### src/rtl/load_store_unit_pkg.sv
// rtl/load_store_unit_pkg.sv - shared memory header: widths, LS_TYPE_* codes, LSU state encoding
package load_store_unit_pkg;

  localparam int XLEN         = 32;
  localparam int LS_SEL_WIDTH = 3;

  typedef logic [LS_SEL_WIDTH:0] ls_type_t;

  // Top bit set marks a store; the low bits follow the RISC-V funct3 layout
  localparam ls_type_t LS_TYPE_LOAD_BYTE          = 4'b0000;
  localparam ls_type_t LS_TYPE_LOAD_HALF          = 4'b0001;
  localparam ls_type_t LS_TYPE_LOAD_WORD          = 4'b0010;
  localparam ls_type_t LS_TYPE_LOAD_BYTE_UNSIGNED = 4'b0100;
  localparam ls_type_t LS_TYPE_LOAD_HALF_UNSIGNED = 4'b0101;
  localparam ls_type_t LS_TYPE_STORE_BYTE         = 4'b1000;
  localparam ls_type_t LS_TYPE_STORE_HALF         = 4'b1001;
  localparam ls_type_t LS_TYPE_STORE_WORD         = 4'b1010;

  typedef enum logic [2:0] {
    ST_IDLE      = 3'd0,
    ST_MEM_READ  = 3'd1,
    ST_CAPTURE   = 3'd2,
    ST_MEM_WRITE = 3'd3,
    ST_RESP      = 3'd4
  } lsu_state_e;

  // Unknown codes report as misaligned so they trap instead of touching memory
  function automatic logic ls_misaligned(input ls_type_t t, input logic [1:0] off);
    case (t)
      LS_TYPE_LOAD_BYTE, LS_TYPE_LOAD_BYTE_UNSIGNED, LS_TYPE_STORE_BYTE: return 1'b0;
      LS_TYPE_LOAD_HALF, LS_TYPE_LOAD_HALF_UNSIGNED, LS_TYPE_STORE_HALF: return off[0];
      LS_TYPE_LOAD_WORD, LS_TYPE_STORE_WORD:                             return off != 2'b00;
      default:                                                           return 1'b1;
    endcase
  endfunction

  function automatic logic ls_is_store(input ls_type_t t);
    return t[LS_SEL_WIDTH];
  endfunction

endpackage

### src/rtl/lsu_lane_align.sv
// rtl/lsu_lane_align.sv - little-endian lane extraction for loads and lane merge for stores
module lsu_lane_align
  import load_store_unit_pkg::*;
(
  input  ls_type_t          i_load_store_type,
  input  logic [1:0]        i_byte_off,
  input  logic [XLEN-1:0]   i_read_word,
  input  logic [XLEN-1:0]   i_store_data,
  output logic [XLEN-1:0]   o_load_data,
  output logic [XLEN-1:0]   o_merged_word
);

  logic [4:0]      shamt;
  logic [XLEN-1:0] lane;
  logic [XLEN-1:0] placed;
  logic [XLEN-1:0] mask;

  assign shamt  = {i_byte_off, 3'b000};
  assign lane   = i_read_word >> shamt;
  assign placed = i_store_data << shamt;

  always_comb begin
    o_load_data = '0;
    case (i_load_store_type)
      LS_TYPE_LOAD_BYTE:          o_load_data = {{(XLEN-8){lane[7]}}, lane[7:0]};
      LS_TYPE_LOAD_BYTE_UNSIGNED: o_load_data = {{(XLEN-8){1'b0}}, lane[7:0]};
      LS_TYPE_LOAD_HALF:          o_load_data = {{(XLEN-16){lane[15]}}, lane[15:0]};
      LS_TYPE_LOAD_HALF_UNSIGNED: o_load_data = {{(XLEN-16){1'b0}}, lane[15:0]};
      LS_TYPE_LOAD_WORD:          o_load_data = lane;
      default:                    o_load_data = '0;
    endcase
  end

  always_comb begin
    mask = '0;
    case (i_load_store_type)
      LS_TYPE_STORE_BYTE: mask = {{(XLEN-8){1'b0}}, 8'hFF} << shamt;
      LS_TYPE_STORE_HALF: mask = {{(XLEN-16){1'b0}}, 16'hFFFF} << shamt;
      LS_TYPE_STORE_WORD: mask = '1;
      default:            mask = '0;
    endcase
    o_merged_word = (i_read_word & ~mask) | (placed & mask);
  end

endmodule

### src/rtl/load_store_unit.sv
// rtl/load_store_unit.sv - multi-cycle load/store unit over a word-wide synchronous-read memory port
module load_store_unit
  import load_store_unit_pkg::*;
(
  input  logic              i_Clock,
  input  logic              i_Reset,
  input  logic              i_Req_Valid,
  output logic              o_Req_Ready,
  input  ls_type_t          i_Load_Store_Type,
  input  logic [XLEN-1:0]   i_Addr,
  input  logic [XLEN-1:0]   i_Store_Data,
  output logic              o_Done,
  output logic [XLEN-1:0]   o_Load_Data,
  output logic              o_Misaligned,
  output logic [XLEN-1:0]   o_Mem_Addr,
  output logic              o_Mem_Write_Enable,
  output ls_type_t          o_Mem_Load_Store_Type,
  output logic [XLEN-1:0]   o_Mem_Write_Data,
  input  logic [XLEN-1:0]   i_Mem_Read_Data
);

  lsu_state_e      state_q, state_d;
  logic [XLEN-1:0] addr_q, addr_d;
  ls_type_t        type_q, type_d;
  logic [XLEN-1:0] sdata_q, sdata_d;
  logic [XLEN-1:0] load_q, load_d;
  logic [XLEN-1:0] wdata_q, wdata_d;
  logic            mis_q, mis_d;
  logic [XLEN-1:0] lane_load;
  logic [XLEN-1:0] lane_merge;

  lsu_lane_align u_lane_align (
    .i_load_store_type (type_q),
    .i_byte_off        (addr_q[1:0]),
    .i_read_word       (i_Mem_Read_Data),
    .i_store_data      (sdata_q),
    .o_load_data       (lane_load),
    .o_merged_word     (lane_merge)
  );

  always_comb begin
    state_d = state_q;
    addr_d  = addr_q;
    type_d  = type_q;
    sdata_d = sdata_q;
    load_d  = load_q;
    wdata_d = wdata_q;
    mis_d   = mis_q;
    case (state_q)
      ST_IDLE: begin
        if (i_Req_Valid) begin
          addr_d  = i_Addr;
          type_d  = i_Load_Store_Type;
          sdata_d = i_Store_Data;
          load_d  = '0;
          mis_d   = 1'b0;
          if (ls_misaligned(i_Load_Store_Type, i_Addr[1:0])) begin
            mis_d   = 1'b1;
            state_d = ST_RESP;
          end else if (i_Load_Store_Type == LS_TYPE_STORE_WORD) begin
            wdata_d = i_Store_Data;
            state_d = ST_MEM_WRITE;
          end else begin
            state_d = ST_MEM_READ;
          end
        end
      end
      ST_MEM_READ: state_d = ST_CAPTURE;
      // Read word is valid here; loads finish, sub-word stores merge into it
      ST_CAPTURE: begin
        if (ls_is_store(type_q)) begin
          wdata_d = lane_merge;
          state_d = ST_MEM_WRITE;
        end else begin
          load_d  = lane_load;
          state_d = ST_RESP;
        end
      end
      ST_MEM_WRITE: state_d = ST_RESP;
      ST_RESP:      state_d = ST_IDLE;
      default:      state_d = ST_IDLE;
    endcase
  end

  always_ff @(posedge i_Clock) begin
    if (i_Reset) begin
      state_q <= ST_IDLE;
      addr_q  <= '0;
      type_q  <= LS_TYPE_LOAD_WORD;
      sdata_q <= '0;
      load_q  <= '0;
      wdata_q <= '0;
      mis_q   <= 1'b0;
    end else begin
      state_q <= state_d;
      addr_q  <= addr_d;
      type_q  <= type_d;
      sdata_q <= sdata_d;
      load_q  <= load_d;
      wdata_q <= wdata_d;
      mis_q   <= mis_d;
    end
  end

  assign o_Req_Ready           = (state_q == ST_IDLE);
  assign o_Done                = (state_q == ST_RESP);
  assign o_Misaligned          = o_Done & mis_q;
  assign o_Load_Data           = o_Done ? load_q : '0;
  assign o_Mem_Addr            = {2'b00, addr_q[XLEN-1:2]};
  assign o_Mem_Write_Enable    = (state_q == ST_MEM_WRITE);
  assign o_Mem_Load_Store_Type = o_Mem_Write_Enable ? LS_TYPE_STORE_WORD : LS_TYPE_LOAD_WORD;
  assign o_Mem_Write_Data      = wdata_q;

endmodule

### config.mk
export PLATFORM = ihp-sg13g2
export DESIGN_NAME = load_store_unit
export DESIGN_NICKNAME = d
export VERILOG_FILES = /design/src/rtl/load_store_unit_pkg.sv /design/src/rtl/lsu_lane_align.sv /design/src/rtl/load_store_unit.sv
export SDC_FILE = /design/constraint.sdc
export NUM_CORES = 1
export LEC_CHECK = 0
export ABC_AREA = 0
export BUFFER_PORTS_ARGS = -buffer_cell sg13g2_buf_2
export CAP_MARGIN = 15
export CORE_MARGIN = 20
export CORE_UTILIZATION = 50
export CTS_CLUSTER_DIAMETER = 50
export CTS_CLUSTER_SIZE = 6
export DETAILED_ROUTE_END_ITERATION = 10
export GPL_TIMING_DRIVEN = 0
export PLACE_DENSITY = 0.81
export SLEW_MARGIN = 25
export SYNTH_ARGS = -nofsm -noshare
export SYNTH_HDL_FRONTEND = slang
export SYNTH_SLANG_ARGS = --single-unit
### constraint.sdc
create_clock -name i_Clock -period 1.75 [get_ports i_Clock]
set_input_delay 0.2625 -clock i_Clock [delete_from_list [all_inputs] [get_ports i_Clock]]
set_output_delay 0.2625 -clock i_Clock [all_outputs]
set_load 0.1 [all_outputs]
==> results of run 1 <==
==> flip-flops by register name, summed over array words and instances, names as in the netlist <==
register	flops
addr_q	32
load_q	32
mis_q	1
o_Mem_Write_Data	32
sdata_q	32
state_q	3
type_q	4
==> routing by layer <==
layer   vias up  global-route usage [%]  share of wire (%)
Metal1     4338                       -                  -
Metal2     4024                    29.8                 46
Metal3      507                    20.9                 46
Metal4       24                   0.895                7.7
Metal5        -                  0.0617               0.46
==> power breakdown <==
group	internal [mW]	switching, mW
clock	2.72	1.16
combinational	0.566	1.14
sequential	4.45	0.0781
==> path summary, 6_finish.rpt <==
kind,start,to,slack [ns],cells past startpoint
worst max-delay path,addr_q[1],load_q[14],0.10,11
worst min-delay path,i_Addr[3],addr_q[3],0.06,3
worst max register to register,addr_q[1],load_q[14],0.10,11
worst min register to register,load_q[8],load_q[8],0.28,2
==> what timing repair did <==
item                                   in CTS  in global routing
endpoints found under the hold margin       0                  1
setup endpoints to repair                  46                 76
pin swaps                                   0                  2
hold buffers                                0                  1
setup buffers                               2                  4
gates resized for setup                    55                 22
==> synthesized netlist by cell type, types with 2 or more instances <==
library cell / number / area [µm²]
nand2_1: 197 / 1430
dfrbpq_1: 136 / 6660
a21oi_1: 135 / 1220
buf_1: 97 / 704
and2_1: 63 / 572
o21ai_1: 61 / 553
mux2_1: 58 / 1050
nand3_1: 52 / 472
buf_2: 24 / 218
inv_1: 22 / 120
nor2_1: 22 / 160
a22oi_1: 20 / 217
nand3b_1: 17 / 216
nor3_1: 17 / 154
nand2b_1: 12 / 109
a21o_1: 10 / 127
a221oi_1: 10 / 145
nand4_1: 10 / 109
nor2b_1: 9 / 81.6
and3_1: 8 / 102
nor4_1: 8 / 87.1
buf_8: 5 / 118
nor2_2: 3 / 32.7
buf_16: 2 / 90.7
buf_4: 2 / 29.0
==> critical path, cell delays in order, from the launching register on <==
cell,delay [ns]
dfrbpq_1,0.16
buf_2,0.10
buf_8,0.09
buf_1,0.15
nor2b_1,0.08
buf_1,0.18
buf_2,0.14
buf_1,0.22
nand2_1,0.10
o21ai_1,0.07
a21oi_1,0.12
o21ai_1,0.11
==> placed cells by master, fill, tap and decap left out <==
cell,instances
buf_2,213
nand2_1,197
buf_1,158
tiehi,137
dfrbpq_1,136
a21oi_1,135
buf_8,64
and2_1,63
o21ai_1,61
mux2_1,58
nand3_1,52
inv_1,30
nor2_1,22
a22oi_1,20
buf_16,18
nand3b_1,17
nor3_1,16
nand2b_1,12
a221oi_1,10
a21o_1,10
nand4_1,10
nor2b_1,9
buf_4,8
and3_1,8
nor4_1,8
tielo,4
nor2_2,3
nor3_2,2
nand2b_2,1
inv_4,1
nand2_2,1
or4_1,1
or3_1,1
a21oi_2,1
inv_2,1
and4_1,1
or2_1,1
dlygate4sd3_1,1
==> cell type report <==
cell class,instances,area [µm²],share of cell area [%]
Timing Repair Buffer,283,2820,13.9
Buffer,130,1210,5.95
Tie cell,141,1020,5.03
Sequential cell,136,6660,32.7
Inverter,24,138,0.677
Clock inverter,8,43.5,0.214
Clock buffer,49,1500,7.39
Multi-Input combinational cell,720,6960,34.2
==> cells by family after synthesis <==
logic type | count (synthesis)
buffers and inverters | 154
muxes | 58
AOI/OAI and AO/OA | 237
and+or+nand+nor | 425
DFF | 136
other | 2
==> results by group, run 1 <==
Synthesis
  – Xor/xnor share of the synthesized area: 0%
  – Synth cell types: 37
  – Ys Warns: 1
  – Largest family of logic cells by synthesized area: simple AND/OR/NAND/NOR gates
  – Seq cells post-synth: 136
  – Post-synthesis sequential area ratio: 44.6%
  – Dominant synthesized flop cell: dfrbpq_1
  – Complex-gate fraction of the synthesized area: 15.3%
  – Multiplexer share of the synthesized area: 7.05%
  – Synth Instances: 1012
  – Simple-gate area share of the yosys netlist: about a quarter
  – Mean area per synthesized cell: 14.7 µm²
  – Synth Cell Area: 14900 µm²

Die
  – Die span in x: 213 µm
  – Die Y: 213 µm
  – Initial Utilization: 52.1%
  – Core area: 28700 µm²
  – I/O Pins: 207
  – Rows: 44
  – Tapcells: 0
  – Die area: 45300 µm²

STA
  – Max-slew headroom: approximately 86%
  – Final Hold Fails: 0
  – Max-fanout violation count: 1
  – Final hold slack: approximately 0.056 ns
  – Setup TNS: 0 ns
  – Slew Limit Fails: 0
  – Fmax: between 600 and 700 MHz
  – Post-route minimum period: 1.65 ns
  – Fin Clk Skew: 0.0157 ns
  – Final period util: 94.1%
  – Final setup margin: roughly 0.1 ns
  – Final setup violation count: 0
  – Worst Tran Pin Value: 0.363 ns
  – RSZ-0062 raised after global routing: true

CTS
  – CTS tree: done
  – Worst-path clk slew: 0.02 ns
  – # H-tree levels: 5
  – Clock Tree Buf Depth: 3
  – Root Buffer: buf_8
  – CTS sink count: 136
  – Number of CTS-inserted buffers: 49
  – Later-pin clock latency in the skew report: between 0.3 and 0.4 ns

Route
  – Wirelength, routed: 43.7 mm
  – Vias per cell: 5.96
  – DRC Markers: 0
  – Drt wl/cell: 29.3 µm
  – Metal4 wire len: between 3 and 4 mm
  – DR WL Metal3: 20.2 mm
  – Routed vias: about 9000
  – 1st-iter DRT viols: 671
  – Routed Metal2 length: 19.9 mm
  – Remaining antenna violation count after routing: 0
  – First-pass DRT Iterations: 5

Worst hold path
  – Worst hold path class: primary input to flip-flop

Worst setup path
  – Critical path data arrival time: 1.89 ns
  – Startpoint types: flip-flop
  – Critical Path RT: 1.99 ns
  – Setup CP Type: flip-flop to flip-flop
  – Crit Path Max Fanout: 8
  – CP Capture Type: flip-flop

Status
  – Failing checks: fanout limit
  – Run status: finished, violations left

Place
  – DP Wirelength: 35.5 mm
  – Place WS: -0.143 ns
  – Cell Area, Placed: around 18000 µm²
  – Placed instance count: 1427
  – Port bufs: 200
  – GPL Wtd Cong: 0.590

Finish
  – Final Util: 71.0%
  – Finished layout cell area: 20400 µm²
  – Filler cells: about 1300
  – # diodes: 0
  – Layout cell share with drive strength beyond 1: 21.0%
  – Non-Filler Instances: 1491
  – Synthesis-to-layout area growth: 36.4%
  – Final net count: 1588

Global route
  – Largest net degree at the start of global routing: 17
  – Global route overflow: 0
  – Global-route wire length before repair: 63.9 mm
  – GRT Resource Usage Total: 12.7%
  – Initial antenna violation count: 0
  – Vias in the first global route: 8827

Power
  – Max IR drop VDD: 14.4 mV
  – Power per Cell Area: 497 nW/µm²
  – Lkg Pwr: 673 nW
  – Power Total: 10.1 mW

Run
  – Max-cap violations: 0
Note: power is estimated with default switching activity, not from simulation.
==> run 2, diff against run 1 <==
--- a/config.mk
+++ b/config.mk
@@ -9,12 +9,12 @@
 export BUFFER_PORTS_ARGS = -buffer_cell sg13g2_buf_2
 export CAP_MARGIN = 15
 export CORE_MARGIN = 20
-export CORE_UTILIZATION = 50
+export CORE_UTILIZATION = 35
 export CTS_CLUSTER_DIAMETER = 50
 export CTS_CLUSTER_SIZE = 6
 export DETAILED_ROUTE_END_ITERATION = 10
 export GPL_TIMING_DRIVEN = 0
-export PLACE_DENSITY = 0.81
+export PLACE_DENSITY = 0.62
 export SLEW_MARGIN = 25
 export SYNTH_ARGS = -nofsm -noshare
 export SYNTH_HDL_FRONTEND = slang
==> run 2 against run 1 <==
Against the previous run:
- the run still ends with fanout limit unresolved
- sequential share of layout area rose by 0.079 points
- sequential cell count did not move
- utilization is 22 points lower
- critical path depth unchanged
- clock power rose by 1%
- sequential power barely moved
- die area grew 34%
- wire length is 4.8% higher
- combinational power barely moved
- global-route usage fell by 2.8 points
- register-to-register slack lost 0.03 ns
- critical endpoint is now o_Mem_Write_Data[22]
==> results by group, run 2 (synthesized netlist as in run 1, its figures left out) <==
Status
  – Run status: finished, violations left
  – Failing checks: fanout limit

Route
  – Wirelength, routed: 45.8 mm (+4.8%)
  – 1st-iter DRT viols: 518 (-23%)
  – DRC Markers: 0 (unchanged)
  – Drt wl/cell: 30.8 µm (+5.1%)
  – Routed vias: 8604 (-3.2%)
  – Vias per cell: 5.78 (-3.1%)
  – First-pass DRT Iterations: 5 (unchanged)
  – Remaining antenna violation count after routing: 0 (unchanged)

STA
  – Final setup violation count: 0 (unchanged)
  – Fmax: 595 MHz (-2.0%)
  – Final Hold Fails: 0 (unchanged)
  – Worst Tran Pin Value: 0.329 ns (-0.0341 ns)
  – Setup TNS: 0 ns (unchanged)
  – Final setup margin: 0.0695 ns (-0.0331 ns)
  – Final period util: 96.0% (+1.9 points)
  – Slew Limit Fails: 0 (unchanged)
  – Max-slew headroom: 86.9% (+1.4 points)
  – Post-route minimum period: 1.68 ns (+0.0331 ns)
  – Fin Clk Skew: 0.0141 ns (-0.00163 ns)
  – Max-fanout violation count: 1 (unchanged)

Worst setup path
  – Critical path data arrival time: 1.93 ns (+0.04 ns)
  – Crit-path max cell delay: 0.21 ns (about the same)
  – Startpoint types: flip-flop
  – Crit-path cells: buf_2 > buf_8 > buf_1 > nor2b_1 > buf_1 > buf_2 > buf_1 > a22oi_1 > nand3_1 > nand3_1 > nand3_1
  – R2r startpoint: addr_q[1]
  – Setup CP Type: flip-flop to flip-flop
  – R2R cell count: 11 (unchanged)
  – Critical Path RT: 2.00 ns (about the same)
  – Crit-path slowest cell: buf_1
  – Crit Path Max Fanout: 8 (unchanged)
  – CP Capture Type: flip-flop
  – Critical Path Source: addr_q[1]

Die
  – Rows: 53 (+20%)
  – Die area: 60800 µm² (+34%)
  – Tapcells: 0 (unchanged)
  – I/O Pins: 207 (unchanged)
  – Initial Utilization: 36.2% (-16 points)
  – Core area: 41300 µm² (+44%)
  – Die Y: 247 µm (+16%)
  – Die span in x: 247 µm (+16%)

Global route
  – Largest net degree at the start of global routing: 17 (unchanged)
  – Initial antenna violation count: 0 (unchanged)
  – GRT Resource Usage Total: 9.84% (-2.8 points)
  – Global route overflow: 0 (unchanged)
  – Vias in the first global route: 8582 (-2.8%)
  – Global-route wire length before repair: 66.2 mm (+3.7%)

Worst hold path
  – Hold Path Depth: 3 (unchanged)
  – Worst hold start: i_Addr[18]
  – Worst hold path class: primary input to flip-flop

Power
  – Max IR drop VDD: 12.5 mV (-13%)
  – Lkg Pwr: 1430 nW (+110%)
  – Power per Cell Area: 499 nW/µm² (+0.48%)

Finish
  – Final net count: 1585 (-0.19%)
  – Multi-input gate area: 6970 µm² (+0.13%)
  – Non-Filler Instances: 1488 (-0.20%)
  – Storage cell area: 6660 µm² (unchanged)
  – Final Util: 49.2% (-22 points)
  – Most frequent cells in the layout: 208 x buf_2, 197 x nand2_1, 161 x buf_1
  – Synthesis-to-layout area growth: 36.1%
  – Commonest non-fill, non-tap cell in the layout: buf_2
  – Layout cell share with drive strength beyond 1: 21.0% (+0.042 points)
  – # diodes: 0 (unchanged)
  – Filler cells: 2500 (+88%)
  – Finished layout cell area: 20300 µm² (-0.24%)

CTS
  – CTS sink count: 136 (unchanged)
  – Clock Tree Buf Depth: 3 (unchanged)
  – Root Buffer: buf_8
  – Later-pin clock latency in the skew report: 0.38 ns (about the same)
  – # H-tree levels: 5 (unchanged)
  – Number of CTS-inserted buffers: 49 (unchanged)
  – CTS tree: done
  – Worst-path clk slew: 0.03 ns (about the same)
  – Cts hold-fix bufs: 0 (unchanged)

Run
  – Max-cap violations: 0 (unchanged)

Place
  – GPL Wtd Cong: 0.549 (-6.9%)
  – Port bufs: 200 (unchanged)
  – Place WS: -0.143 ns (-0.000129 ns)
  – Placed instance count: 1427 (unchanged)
  – DP Wirelength: 37.6 mm (+6.0%)
  – Cell Area, Placed: 18300 µm² (unchanged)
## run 2: layout make-up
cell class	instances	share of cell area (%)
Multi-Input combinational cell	720	34.3
Sequential cell	136	32.8
Timing Repair Buffer	280	13.8
Clock buffer	49	7.40
Buffer	130	5.78
Tie cell	141	5.04
Inverter	24	0.679
Clock inverter	8	0.214
## run 2: final timing paths
kind	endpoint	slack, ns
setup reg to reg	o_Mem_Write_Data[22]	0.07
hold / removal	addr_q[18]	0.06
setup / recovery	o_Mem_Write_Data[22]	0.07
hold reg to reg	load_q[15]	0.28
## run 2: critical path, delay by kind of cell, from the launching register on
kind                   cells  cell delay [ns]
and+or+nand+nor            4             0.40
DFF                        1             0.16
buffers and inverters      6             0.87
AOI/OAI and AO/OA          1             0.12
## run 2: repair_timing
action,4_1_cts,5_1_grt
resized for setup,59,19
pin swaps,0,1
cloned,0,0
endpoints found under the setup margin,47,61
setup buffers,2,2
## run 2: metrics by stage
stage	hold WS [ns]	power [mW]
global route	0.0352	10.4
global placement	0.273	6.10
detailed placement	0.276	6.20
floorplan	0.262	5.66
CTS	0.0329	10.1
finish	0.0636	10.1
## run 2: per-layer routing
layer	global-route usage [%]	routed length (µm)
Metal5	0	81
Metal4	0.428	1910
Metal3	16.9	21700
Metal2	22.7	22100
## run 2: report_power, final
group | switching [mW] | internal, mW | total [mW]
Sequential | 0.0776 | 4.45 | 4.52
Clock | 1.20 | 2.72 | 3.92
Combinational | 1.14 | 0.552 | 1.69
